==> src/rtl/branch_control_unit.sv <==
// Decode-stage branch/jump resolver with circular return-address stack.
// Optional BCU_STATS_EN adds saturating taken/stall/flush counters.
module branch_control_unit #(
    parameter int RAS_DEPTH = 8,
    parameter int PTR_W     = 3
) (
    input  logic        clk,
    input  logic        reset,
    input  logic        id_valid,
    input  logic [15:0] NPC,
    input  logic [15:0] instruction,
    input  logic [15:0] rs_val,
    input  logic [15:0] rt_val,
    input  logic        operands_ready,
    output logic [1:0]  PCsrc,
    output logic [15:0] I_TypeImmediate,
    output logic [15:0] J_TypeImmediate,
    output logic [15:0] ReturnAddress,
    output logic        stall,
    output logic        flush,
    output logic        ras_err
`ifdef BCU_STATS_EN
    ,
    output logic [15:0] taken_cnt,
    output logic [15:0] stall_cnt,
    output logic [15:0] flush_cnt
`endif
);

    localparam logic [3:0] OP_BEQ  = 4'h8;
    localparam logic [3:0] OP_BNE  = 4'h9;
    localparam logic [3:0] OP_JMP  = 4'hC;
    localparam logic [3:0] OP_CALL = 4'hD;
    localparam logic [3:0] OP_RET  = 4'hE;

    localparam logic [PTR_W:0] FULL = (PTR_W+1)'(RAS_DEPTH);

    typedef enum logic [1:0] {
        RUN,
        HOLD,
        FLUSH
    } state_t;

    state_t state;
    state_t state_nx;

    logic [15:0]      ras [RAS_DEPTH];
    logic [PTR_W-1:0] tp;
    logic [PTR_W:0]   cnt;

    logic [3:0]  opcode;
    logic [15:0] pc_id;
    logic        push;
    logic        pop;
    logic        taken;

    assign opcode = instruction[15:12];
    assign pc_id  = NPC - 16'd1;

    assign I_TypeImmediate = pc_id + {{10{instruction[5]}}, instruction[5:0]};
    assign J_TypeImmediate = {pc_id[15:12], instruction[11:0]};
    assign ReturnAddress   = (cnt != '0) ? ras[tp] : 16'h0000;

    // Resolve the decode instruction: redirect, stall and next state.
    always_comb begin
        PCsrc    = 2'b00;
        stall    = 1'b0;
        flush    = 1'b0;
        push     = 1'b0;
        pop      = 1'b0;
        taken    = 1'b0;
        state_nx = RUN;
        if (!reset && id_valid && state != FLUSH) begin
            case (opcode)
                OP_BEQ, OP_BNE: begin
                    if (!operands_ready) begin
                        stall    = 1'b1;
                        state_nx = HOLD;
                    end else begin
                        taken = (opcode == OP_BEQ) ==
                                (rs_val == rt_val);
                        if (taken) begin
                            PCsrc    = 2'b10;
                            flush    = 1'b1;
                            state_nx = FLUSH;
                        end
                    end
                end
                OP_JMP: begin
                    PCsrc    = 2'b01;
                    flush    = 1'b1;
                    state_nx = FLUSH;
                end
                OP_CALL: begin
                    PCsrc    = 2'b01;
                    flush    = 1'b1;
                    push     = 1'b1;
                    state_nx = FLUSH;
                end
                OP_RET: begin
                    PCsrc    = 2'b11;
                    flush    = 1'b1;
                    pop      = 1'b1;
                    state_nx = FLUSH;
                end
                default: state_nx = RUN;
            endcase
        end
    end

    // Control state register.
    always_ff @(posedge clk or posedge reset) begin
        if (reset) begin
            state <= RUN;
        end else begin
            state <= state_nx;
        end
    end

    // Return-address stack: push overwrites oldest when full.
    always_ff @(posedge clk or posedge reset) begin
        if (reset) begin
            tp      <= '0;
            cnt     <= '0;
            ras_err <= 1'b0;
            for (int i = 0; i < RAS_DEPTH; i++) begin
                ras[i] <= '0;
            end
        end else if (push) begin
            ras[tp + PTR_W'(1)] <= NPC;
            tp <= tp + PTR_W'(1);
            if (cnt == FULL) begin
                ras_err <= 1'b1;
            end else begin
                cnt <= cnt + (PTR_W+1)'(1);
            end
        end else if (pop) begin
            if (cnt != '0) begin
                tp  <= tp - PTR_W'(1);
                cnt <= cnt - (PTR_W+1)'(1);
            end else begin
                ras_err <= 1'b1;
            end
        end
    end

`ifdef BCU_STATS_EN
    // Saturating event counters for redirects, stalls and flushes.
    always_ff @(posedge clk or posedge reset) begin
        if (reset) begin
            taken_cnt <= '0;
            stall_cnt <= '0;
            flush_cnt <= '0;
        end else begin
            if (PCsrc != 2'b00 && taken_cnt != 16'hFFFF) begin
                taken_cnt <= taken_cnt + 16'd1;
            end
            if (stall && stall_cnt != 16'hFFFF) begin
                stall_cnt <= stall_cnt + 16'd1;
            end
            if (flush && flush_cnt != 16'hFFFF) begin
                flush_cnt <= flush_cnt + 16'd1;
            end
        end
    end
`endif

endmodule

==> config.mk <==
export PLATFORM = asap7
export DESIGN_NAME = branch_control_unit
export DESIGN_NICKNAME = d
export VERILOG_FILES = /design/src/rtl/branch_control_unit.sv
export SDC_FILE = /design/constraint.sdc
export NUM_CORES = 1
export LEC_CHECK = 0
export BUFFER_PORTS_ARGS = -buffer_cell BUFx4_ASAP7_75t_R
export CELL_PAD_IN_SITES_DETAIL_PLACEMENT = 0
export CELL_PAD_IN_SITES_GLOBAL_PLACEMENT = 1
export CORE_MARGIN = 1.5
export CORE_UTILIZATION = 35
export CORNER = BC
export DETAILED_ROUTE_END_ITERATION = 12
export HOLD_SLACK_MARGIN = 10.0
export PLACE_DENSITY_LB_ADDON = 0.1
export SLEW_MARGIN = 40
export SYNTH_ARGS = -nofsm -noshare
export SYNTH_HDL_FRONTEND = slang
export SYNTH_SLANG_ARGS = --single-unit
==> constraint.sdc <==
# times in ps, capacitances in fF
create_clock -name clk -period 610 [get_ports clk]
set_clock_uncertainty 10 [all_clocks]
set_input_delay 30.5 -clock clk [delete_from_list [all_inputs] [get_ports clk]]
set_output_delay 30.5 -clock clk [all_outputs]
set_load 0.5 [all_outputs]
### Word-level counts from Yosys, hierarchy flattened

Cells that the tools add are included.

* register bits after elaboration: 138
* bits in latches: 0
* bits in writable memories: 0
* ROM bits: 0
* input port bits: 68
* output and inout port bits: 53
* memories kept: 0

* add/subtract/negate cells: 6
* $mul: 0
* div/mod/pow operators: 0
* order comparisons: 3
* equality and inequality tests: 12
* shift-type cells: 0
* muxes and demuxes: 36
* bitwise operators: 2
* reductions and logical operators: 13

Operators with widths (number)
* $bwmux 128: 1
* $mux 16: 4
* $bmux 16 s3: 1
* $demux 16 s3: 1
* $eq 4x4->1 const B: 6
* $add 16x16->16: 1
* $eq 16x16->1: 1
* $mux 4: 4
* $sub 16x1->16 const B: 1
* $mux 1: 14
* $mux 2: 5
* $mux 3: 3
* $ge 4x4->1 const B: 2
* $not 3->4: 2
* $ne 2x2->1 const B: 3
* $pmux 2 s3: 1
* $reduce_and 3->1: 2
* $add 4x1->4 const B: 1
* $lt 4x1->1 const B: 1
* $pmux 2 s2: 1
* $reduce_bool 2->1: 2
* $reduce_bool 4->1: 1
* $reduce_or 2->1: 2
* $sub 4x1->4 const B: 1
* other kinds (9): 11

### Logic depth before layout (Yosys ltp)

Gate-level depths: netlist of run 1.

* depth in word-level cells: 7
* gate-level depth with buffers: 11

### Worst setup path after synthesis of run 1

Ideal clock, no wire load.

* path type: input-to-reg
* from: input reset
* to: register cnt[3]
* library setup time: 14.7 ps
* arrival: 608.0 ps
* required time: 585.3 ps
* path slack: -22.7 ps
* stages: 10
* buffers on the path: 0
* path through: INVx1 > OA211x2 > AND2x2 > NAND3x1 > INVx1 > FAx1 > FAx1 > XNOR2x2 > AND3x1 > XNOR2x2

* longest elaborated chain between the ends: 6
* elaborated cells on any way between the ends: 10
* those cells by class: eq/ne (1); mux (3); reduce/logical (6)

RTL lines
* start, declared: RTL line 8 `input logic reset,`
* $logic_not 1->1 (no source line) *
* $logic_and 1x1->1 * (2 in series): RTL line 73 `if (!reset && id_valid && state != FLUSH) begin`
* $mux 1: RTL line 73
* $ne 2x2->1 (no source line) / $reduce_bool 2->1 (equally long branches)
* $reduce_and 3->1 (no source line)
* end signal, assigned: RTL line 135 `cnt <= cnt + (PTR_W+1)'(1);`
* end signal, assigned: RTL line 140 `cnt <= cnt - (PTR_W+1)'(1);`
* end, declared: RTL line 49 `logic [PTR_W:0] cnt;`

Every way passes the cells marked *; elsewhere a longest branch is shown, timed or not.
A chain may end at the register's enable or synchronous reset.

### Worst setup path in the final report of run 1

* from: register tp[0]
* to: output ReturnAddress[5]

* longest elaborated chain between the ends: 5

RTL lines
* start, declared: RTL line 48 `logic [PTR_W-1:0] tp;`
* start signal, assigned: RTL line 131 `tp <= tp + PTR_W'(1);`
* start signal, assigned: RTL line 139 `tp <= tp - PTR_W'(1);`
* $not 3->4 (not written as such): RTL line 62 `assign ReturnAddress = (cnt != '0) ? ras[tp] : 16'h0000;`
* $bmux 16 s3: RTL line 62
* $mux 16 (not written as such) (2 in series): RTL line 62
* $mux 16: RTL line 62
* end, declared: RTL line 18 `output logic [15:0] ReturnAddress,`

Every way passes these cells. The select of a mux whose other input is x is not followed.

==> impl_metrics.json, run 1 <==
{
  "min_from": "instruction[12]",
  "leakage_nw": 96.0,
  "wl_m2_um": 1460,
  "timing.rr.start": "tp[0]$_DFFE_PP0P_",
  "worstPathArrival_ps": 366,
  "timing.final.ws_setup_ps": 204,
  "syn_area_um2": 133,
  "wl_um": 3320,
  "reg2reg_depth": 5,
  "remaining_drc_errors": 0,
  "clkPwrFrac_pct": 24.1,
  "synth_area_per_cell_um2": 0.138,
  "cts_tree": "done",
  "wl_per_cell_um": 2.48,
  "max_cap_violations": 0,
  "place.gp.congestion": 0.552,
  "htreeDepth": 4,
  "worstSetupStartpointType": "flop",
  "std_cell_rows": 71,
  "cp_slowest_stage_delay_ps": 88,
  "cp_cell_sequence": "INVx1 > NAND2x1 > BUFx3 > NOR2x1 > OR4x1 > OA211x2 > BUFx4",
  "setup_viol": 0,
  "pwr-share-comb_pct": 44.6,
  "start_util_pct": 35.6,
  "cts_setup_buffers": 0,
  "grt-ovfl-total": 0,
  "drive_gt1_share_pct": 42.0,
  "port_buffers": 108,
  "r2r_end": "ras[82]$_DFFE_PP0P_",
  "hold_path.class": "input port to flop",
  "fin_nets": 1253,
  "ys_async_sr_fraction_pct": 100,
  "clkTransAtPathRegs_ps": 13,
  "grt_start_max_net_pins": 112,
  "slew_headroom_pct": 43.1,
  "ys_ff_latch": 138,
  "cp-startpoint": "tp[0]$_DFFE_PP0P_",
  "die-area_um2": 504,
  "status": "complete, no violations",
  "first_pass_iters": 3,
  "power_density_nw_per_um2": 9030,
  "cts_root_buf": "BUFx4",
  "crit_type": "flop to primary output",
  "endpoint_kind": "primary output",
  "m4_length_um": 191,
  "p_sw_mw": 0.489,
  "fin_cells": 1336,
  "die_h_um": 22.5,
  "fp.dieW_um": 22.5,
  "drt_iter0_markers": 208,
  "fmax_ghz": 2.46,
  "post-route-util_pct": 41.8,
  "p_int_mw": 0.919,
  "hold_violations": 0,
  "yosys.area.top_type_share_pct": 39.5,
  "yosysSeqAreaShare_pct": 39.5,
  "antenna_left": 0,
  "cp_slowest_cell": "DFFASRHQNx1",
  "dp_slack_ps": 238,
  "synth_warnings": 1,
  "synth_area_leaders": "DFFASRHQNx1 (39%), NAND2x1 (12%), OA21x2 (11%)",
  "num_vias": 9598,
  "io_pins": 121,
  "cp.required_ps": 570,
  "ctsLongestPathBuffers": 2,
  "syn2layout_area_growth_pct": 17.7,
  "placedCellCount": 1260,
  "clock_sinks": 138,
  "clock_latency_ps": 61,
  "endpoint": "ReturnAddress[5]",
  "wl_m3_um": 1620,
  "grtUsageTotal_pct": 7.92,
  "synth_top_cell_by_area": "DFFASRHQNx1",
  "drv_slew": 0,
  "tightest_slew_ps": 182,
  "setup_tns_ps": 0,
  "power_mw": 1.41,
  "post-dp-hpwl_um": 2150,
  "cts_resized": 0,
  "rrSetupSlack_ps": 266,
  "syn_inst": 957,
  "diodes": 0,
  "numCtsBuffers": 17,
  "synth_ff_type": "DFFASRHQNx1",
  "grt_pass1_wl_um": 5030,
  "swShare_pct": 34.7,
  "ir_drop_v": 0.00293,
  "core_um2": 373,
  "synth_cell_types": 38,
  "avgViaCountPerCell": 7.18,
  "sequentialPowerShare_pct": 31.3,
  "critPathMaxFanout": 17,
  "min_period_over_period_pct": 66.6,
  "final.min_clock_period_ps": 406,
  "grt_pass1_vias": 8445,
  "rsz0062_at_grt": "no"
}
-- metrics by stage --
step / hold slack [ps] / cell area, um2
after global routing: 14.4 / 156
after CTS: 13.0 / 156
after floorplan: 25.4 / 139
final: 17.5 / 156
after detailed placement: 32.1 / 148
after global placement: 32.7 / 148
-- power by group through the flow --
stage               clock network [mW]  logic (mW)  registers, mW
floorplan                            0       0.478          0.428
global placement                     0       0.615          0.457
detailed placement                   0       0.615          0.457
CTS                              0.345       0.623          0.450
global route                     0.356       0.661          0.443
finish                           0.339       0.628          0.440
-- worst min-delay path by stage --
stage | to | slack (ps) | cells past startpoint
floorplan | state[0]$_DFF_PP0_ | 25 | 2
CTS | ras[63]$_DFFE_PP0P_ | 13 | 4
global placement | cnt[2]$_DFFE_PP0P_ | 33 | 1
finish | tp[2]$_DFFE_PP0P_ | 18 | 4
detailed placement | cnt[2]$_DFFE_PP0P_ | 32 | 1
global route | ras[35]$_DFFE_PP0P_ | 14 | 4
-- worst max-delay path: cells and delay by family, from the launching register on --
kind	cells	cell delay, ps
buffers and inverters	3	113
flip-flops	1	88
AND/OR/NAND/NOR	3	68
AO/OA/AOI/OAI	1	30
-- cells by family (layout without fill, tap and decap cells) --
kind of cell	Yosys count	after routing	synth area share, %
adders and majority gates	6	6	0.759
other	1	138	0.0330
and+or+nand+nor	345	345	23.7
xor gates and xnor gates	59	59	7.15
DFF	138	138	39.5
buffers and inverters	145	245	6.93
AOI/OAI and AO/OA	263	263	21.9
-- cells in the mapped netlist (2+ instances only) --
master / number
OA22x2: 9
NAND3x1: 2
AND2x2: 25
BUFx6f: 2
AND3x1: 17
AOI21x1: 4
FAx1: 3
AND4x1: 11
AO21x1: 21
BUFx2: 89
OA21x2: 143
OA211x2: 49
NOR2x1: 37
OR4x1: 22
NOR3x1: 6
OR5x1: 5
OAI21x1: 14
NAND2x1: 178
DFFASRHQNx1: 138
MAJx2: 3
AOI22x1: 2
AO221x1: 6
OAI22x1: 10
OR3x1: 26
XOR2x2: 5
INVx1: 53
XNOR2x2: 53
OR2x2: 14
-- state kept, by name (all words and copies together) (netlist names) --
signal,flops
cnt,4
state,2
tp,3
ras_err,1
ras,128
-- area by class of cell --
type | instances | area (um2)
clock buffer | 19 | 3.78
clock inverter | 12 | 1.08
fill | 1912 | 217
inverter | 53 | 2.35
multi-input combinational | 673 | 71.0
sequential | 138 | 52.3
tap | 142 | 4.14
tie | 138 | 6.04
timing repair buffer | 161 | 15.2
-- cells in the final DEF (no fill, tap or decap), types with 6 or more instances in the layout --
cell,synthesis,layout
DFFASRHQNx1,138,138
AO21x1,21,21
BUFx4,0,109
BUFx3,1,7
OR4x1,22,22
AND4x1,11,11
AND2x2,25,25
OAI21x1,14,14
OR2x2,14,14
OA21x2,143,143
INVx5,0,6
NOR3x1,6,6
BUFx10,0,16
TIEHIx1,1,138
INVx1,53,52
NOR2x1,37,37
BUFx2,89,43
OR3x1,26,22
NAND2x1,178,178
OA211x2,49,49
OA22x2,9,9
XNOR2x2,53,53
AND3x1,17,17
AO221x1,6,6
OAI22x1,10,10
-- routing by layer --
metal	global-route usage, %	share of wire [%]
M7	0	0
M2	19.5	44
M6	0.0365	0.030
M3	15.7	49
M5	1.37	1.6
M4	1.96	5.8
-- timing repair --
| action | 4_1_cts | 5_1_grt |
|---|---|---|
| hold buffers | 43 | 0 |
| setup endpoints to repair | 0 | 0 |
| endpoints found under the hold margin | 158 | 0 |
Note: power is estimated with default switching activity, not from simulation.
==> inputs of run 2 (changes only) <==
clock period = 330 ps   (was 610 ps; I/O delays follow)
==> impl_metrics.json, run 2 (same netlist as run 1, synthesis figures left out) <==
{
  "crit_type": "flop to primary output",
  "finalInstanceArea_um2": 163,
  "cp_top_family": "buffers and inverters",
  "critPathMaxFanout": 16,
  "final_cell_mix": "NAND2x1 (177), OA21x2 (143), DFFASRHQNx1 (138), TIEHIx1 (138), BUFx4 (109)",
  "regArea_um2": 52.3,
  "leakage_nw": 103,
  "top_regs": "ras: 128 flops, cnt: 4 flops, tp: 3 flops",
  "port_buffers": 108,
  "holdWs_ps": 11.6,
  "final_common_cell": "NAND2x1",
  "syn2layout_area_growth_pct": 22.6,
  "path_buf_inv": 3,
  "drive_gt1_share_pct": 44.6,
  "worstSetupStartpointType": "flop",
  "grtUsageTotal_pct": 8.04,
  "start_util_pct": 35.6,
  "endpoint_kind": "primary output",
  "diodes": 0,
  "cp.required_ps": 304,
  "grt_pass1_wl_um": 5130,
  "regMostFlops": "ras",
  "die-area_um2": 504,
  "rsz0062_at_grt": "no",
  "tightest_slew_ps": 97.9,
  "largest_reg_flops": 128,
  "io_pins": 121,
  "std_cell_rows": 71,
  "cts_tree": "done",
  "fp.dieW_um": 22.5,
  "wl_um": 3350,
  "first_pass_iters": 4,
  "num-fill-cells": 1943,
  "drt_iter0_markers": 221,
  "multi_input_area_um2": 71.1,
  "numCtsBuffers": 17,
  "avgViaCountPerCell": 7.02,
  "core_um2": 373,
  "setup_tns_ps": 0,
  "slew_headroom_pct": 69.4,
  "post-dp-hpwl_um": 2270,
  "m4_length_um": 231,
  "status": "complete, no violations",
  "ctsLongestPathBuffers": 2,
  "grt_pass1_vias": 8850,
  "clock_sinks": 138,
  "cp_cell_sequence": "BUFx6f > NAND2x1 > BUFx6f > NOR2x1 > OR4x1 > OA211x2 > BUFx4",
  "placed_cell_area_um2": 151,
  "clock_latency_ps": 62,
  "clkTransAtPathRegs_ps": 13,
  "worstPathArrival_ps": 296,
  "cp_slowest_stage_delay_ps": 55,
  "grt_start_max_net_pins": 106,
  "cts_root_buf": "BUFx4",
  "min_period_over_period_pct": 97.6,
  "cp_slowest_cell": "DFFASRHQNx1",
  "final.min_clock_period_ps": 322,
  "cpMostUsedCell": "BUFx6f",
  "drv_slew": 0,
  "grt-ovfl-total": 0,
  "htreeDepth": 4,
  "max_cap_violations": 0,
  "setup_viol": 0,
  "power_density_nw_per_um2": 16200,
  "antenna_left": 0,
  "fin_nets": 1315,
  "wl_m2_um": 1410,
  "die_h_um": 22.5,
  "num_vias": 9825,
  "fmax_ghz": 3.10,
  "remaining_drc_errors": 0,
  "hold_violations": 0,
  "wl_per_cell_um": 2.39,
  "place.gp.congestion": 0.539,
  "wl_m3_um": 1640,
  "ir_drop_v": 0.00444,
  "hold_path.class": "input port to flop"
}
[run 2: path summary, 6_finish.rpt]
| path | cells past startpoint | from | slack (ps) | endpoint |
|---|---|---|---|---|
| max in group asynchronous | 9 | reset | 159 | ras[112]$_DFFE_PP0P_ |
| worst min-delay path | 4 | NPC[9] | 12 | ras[25]$_DFFE_PP0P_ |
| min in group asynchronous | 6 | reset | 12 | ras[45]$_DFFE_PP0P_ |
| worst min register to register | 1 | cnt[2]$_DFFE_PP0P_ | 33 | cnt[2]$_DFFE_PP0P_ |
| worst max-delay path | 7 | tp[0]$_DFFE_PP0P_ | 8 | ReturnAddress[7] |
| worst max register to register | 11 | state[0]$_DFF_PP0_ | 47 | ras[70]$_DFFE_PP0P_ |
[run 2: metal layers]
metal | GRT usage, % | part of all wire, % | up-vias
M1 | - | - | 3656
M2 | 19.1 | 42 | 5653
M3 | 16.2 | 49 | 434
M4 | 2.15 | 6.9 | 76
M5 | 1.61 | 1.8 | 6
M6 | 0.0243 | 0.030 | 0
M7 | 0 | 0 | -
[run 2: timing repair]
action / 4_1_cts / 5_1_grt
pin swaps: 0 / 0
endpoints found under the hold margin: 168 / 0
resized for setup: 1 / 1
setup buffers: 0 / 2
endpoints found under the setup margin: 7 / 8
hold buffers: 72 / 0
[run 2: per-stage QoR]
step	std cells	power, mW	worst slack (ps)	utilization (%)
after floorplan	1094	1.67	2.64	-
after global placement	1291	2.01	22.1	40.5
after detailed placement	1291	2.01	22.0	40.5
after CTS	1395	2.65	1.56	43.4
after global routing	1399	2.73	0.551	43.6
final	1399	2.63	7.79	43.6
[run 2: worst reg2reg max path: cells and delay by family (launching register included)]
family,cells,stage delay [ps]
flip-flops,1,39
AO/OA/AOI/OAI,2,53
AND/OR/NAND/NOR,4,91
buffers and inverters,5,76
[run 2: final cells by class]
type                       instances  share of cell area (%)
clock buffer                      18                    2.12
clock inverter                    14                    1.10
inverter                          53                    1.61
multi-input combinational        673                    43.7
sequential                       138                    32.2
tap                              142                    2.55
tie                              138                    3.71
timing repair buffer             223                    13.0
[run 2: power by group]
group / internal (mW) / total [mW] / leakage [nW] / switching, mW
clock: 0.321 / 0.621 / 4.32 / 0.300
sequential: 0.705 / 0.795 / 17.8 / 0.0897
combinational: 0.678 / 1.22 / 81.1 / 0.539
total: 1.70 / 2.63 / 103 / 0.929
==> inputs of run 3 (changes only) <==
ABC_AREA = 1   (was not set)
==> impl_metrics.json, run 3 <==
{
  "status": "complete, no violations",
  "hold_path.class": "input port to flop",
  "setup_viol": 0,
  "multi_input_area_um2": 64.5,
  "reg2reg_depth": 6,
  "drive_gt1_share_pct": 28.6,
  "tightest_slew_ps": 106,
  "place.gp.congestion": 0.547,
  "die-area_um2": 499,
  "power_density_nw_per_um2": 17500,
  "final_cell_mix": "INVx1 (184), NOR2x1 (156), DFFASRHQNx1 (138), TIEHIx1 (138), AO21x1 (137)",
  "syn_inst": 1005,
  "port_buffers": 108,
  "wl_um": 3220,
  "holdPathStages": 5,
  "synth_warnings": 1,
  "fmax_ghz": 3.16,
  "final.min_clock_period_ps": 316,
  "core_um2": 370,
  "cp.depth": 6,
  "synth_top_cell_by_area": "DFFASRHQNx1",
  "fin_nets": 1390,
  "cp.required_ps": 304,
  "synth_ff_type": "DFFASRHQNx1",
  "final_common_cell": "INVx1",
  "clock_latency_ps": 63,
  "cts_tree": "done",
  "yosys.area.top_type_share_pct": 40.0,
  "yosysSeqAreaShare_pct": 40.0,
  "avgViaCountPerCell": 6.40,
  "clock_sinks": 138,
  "cp_cell_sequence": "AND2x2 > AO22x1 > AO221x1 > OA21x2 > OA21x2 > BUFx4",
  "syn_area_um2": 131,
  "drt_iter0_markers": 128,
  "synthTopCellsByCount": "INVx1 (185), NOR2x1 (156), DFFASRHQNx1 (138)",
  "wl_per_cell_um": 2.19,
  "fin_cells": 1474,
  "largest_reg_flops": 128,
  "numCtsBuffers": 17,
  "cp_slowest_cell": "DFFASRHQNx1",
  "cp_slowest_stage_delay_ps": 57,
  "grt_pass1_vias": 8783,
  "critPathMaxFanout": 34,
  "cts_resized": 0,
  "ir_drop_v": 0.00534,
  "rsz0062_at_grt": "no",
  "io_pins": 121,
  "first_pass_iters": 4,
  "diodes": 0,
  "ctsLongestPathBuffers": 2,
  "synth_area_per_cell_um2": 0.130,
  "max_cap_violations": 0,
  "cp_top_family": "compound AO/OA/AOI/OAI gates",
  "hold_violations": 0,
  "htreeDepth": 4,
  "remaining_drc_errors": 0,
  "crit_type": "flop to primary output",
  "grt_pass1_wl_um": 4950,
  "min_period_over_period_pct": 95.8,
  "endpoint_kind": "primary output",
  "clkTransAtPathRegs_ps": 12,
  "num_vias": 9431,
  "drv_slew": 0,
  "num-fill-cells": 2043,
  "top_regs": "ras: 128 flops, cnt: 4 flops, tp: 3 flops",
  "post-dp-hpwl_um": 2220,
  "fp.dieW_um": 22.3,
  "grtUsageTotal_pct": 7.84,
  "path_buf_inv": 1,
  "syn2layout_area_growth_pct": 23.6,
  "worstSetupStartpointType": "flop",
  "cpMostUsedCell": "OA21x2",
  "slew_headroom_pct": 66.8,
  "regMostFlops": "ras",
  "cts_root_buf": "BUFx4",
  "grt-ovfl-total": 0,
  "antenna_left": 0,
  "grt_start_max_net_pins": 84,
  "die_h_um": 22.3,
  "ys_async_sr_fraction_pct": 100,
  "ys_ff_latch": 138,
  "std_cell_rows": 71,
  "synth_cell_types": 37,
  "synth_most_common_cell": "INVx1",
  "worstPathArrival_ps": 290,
  "leakage_nw": 92.1,
  "synth_area_leaders": "DFFASRHQNx1 (40%), NOR2x1 (10%), AO21x1 (9.2%)",
  "regArea_um2": 52.3,
  "placedCellCount": 1343,
  "start_util_pct": 35.4,
  "setup_tns_ps": 0
}
-- run 3: cell count changes in the layout (fill, tap and decap cells not counted), sizes merged, moves of 39 or more --
cell | before | now
NAND2 | 178 | 49
OA211 | 49 | 6
NOR2 | 37 | 167
INV | 64 | 199
XNOR2 | 54 | 14
AO22 | 1 | 40
AO21 | 21 | 137
OA21 | 143 | 24
-- run 3: area by class of cell --
class,count,area share [%]
tap,142,2.56
inverter,191,5.25
multi-input combinational,603,39.9
clock inverter,8,0.424
tie,138,3.73
timing repair buffer,230,13.0
sequential,138,32.3
clock buffer,24,2.82
-- run 3: cell families (layout without fill, tap and decap cells) --
group,after synthesis,after routing,share of synthesized area [%]
AND/OR/NAND/NOR,271,271,20.1
flip-flops,138,138,40.0
XOR/XNOR,47,47,5.80
adder cells (fa/ha/maj),4,4,0.568
AO/OA/AOI/OAI,281,281,22.8
buffers and inverters,263,453,10.7
other,1,138,0.0334
-- run 3: what timing repair did --
action	4_1_cts	5_1_grt
hold buffers	92	2
hold endpoints to repair	186	5
setup endpoints to repair	0	2
setup buffers	0	4
-- run 3: through the flow --
| stage | area [um2] | worst slack [ps] | utilization (%) | hold WS [ps] | power [mW] |
|---|---|---|---|---|---|
| after floorplan | 137 | 24.7 | - | 12.9 | 1.81 |
| after global placement | 149 | 28.4 | 40.3 | 21.0 | 2.17 |
| after detailed placement | 149 | 28.1 | 40.3 | 20.8 | 2.17 |
| after CTS | 161 | 9.55 | 43.5 | 10.1 | 2.86 |
| after global routing | 162 | 0.835 | 43.8 | 11.5 | 2.94 |
| final | 162 | 13.8 | 43.8 | 13.2 | 2.83 |
-- run 3: final timing paths --
kind                                        to           startpoint  slack (ps)
max in group asynchronous  ras[73]$_DFFE_PP0P_                reset         159
setup reg to reg           ras[79]$_DFFE_PP0P_    tp[1]$_DFFE_PP0P_          58
hold / removal             ras[23]$_DFFE_PP0P_               NPC[7]          13
min in group asynchronous   ras[9]$_DFFE_PP0P_                reset          22
hold reg to reg            ras_err$_DFFE_PP0P_  ras_err$_DFFE_PP0P_          28
setup / recovery              ReturnAddress[8]    tp[0]$_DFFE_PP0P_          14
-- run 3: report_power, final --
part / switching [mW] / leakage [nW] / internal [mW]
registers: 0.101 / 17.7 / 0.783
clock network: 0.267 / 4.79 / 0.396
logic: 0.545 / 69.6 / 0.740
total: 0.913 / 92.1 / 1.92
-- run 3: worst reg2reg max path: stages (launching register included) --
cell and delay, ps:
DFFASRHQNx1 50, INVx1 18, AND2x2 50, AND3x1 61
BUFx3 35, AO21x1 21, BUFx2 13
-- run 3: layer usage --
layer,global-route usage (%),wire (um),vias up
M1,-,-,3671
M2,18.6,1400,5329
M3,15.5,1540,370
M4,2.66,233,61
M5,1.43,49,0
M6,0,0,0
M7,0,0,-
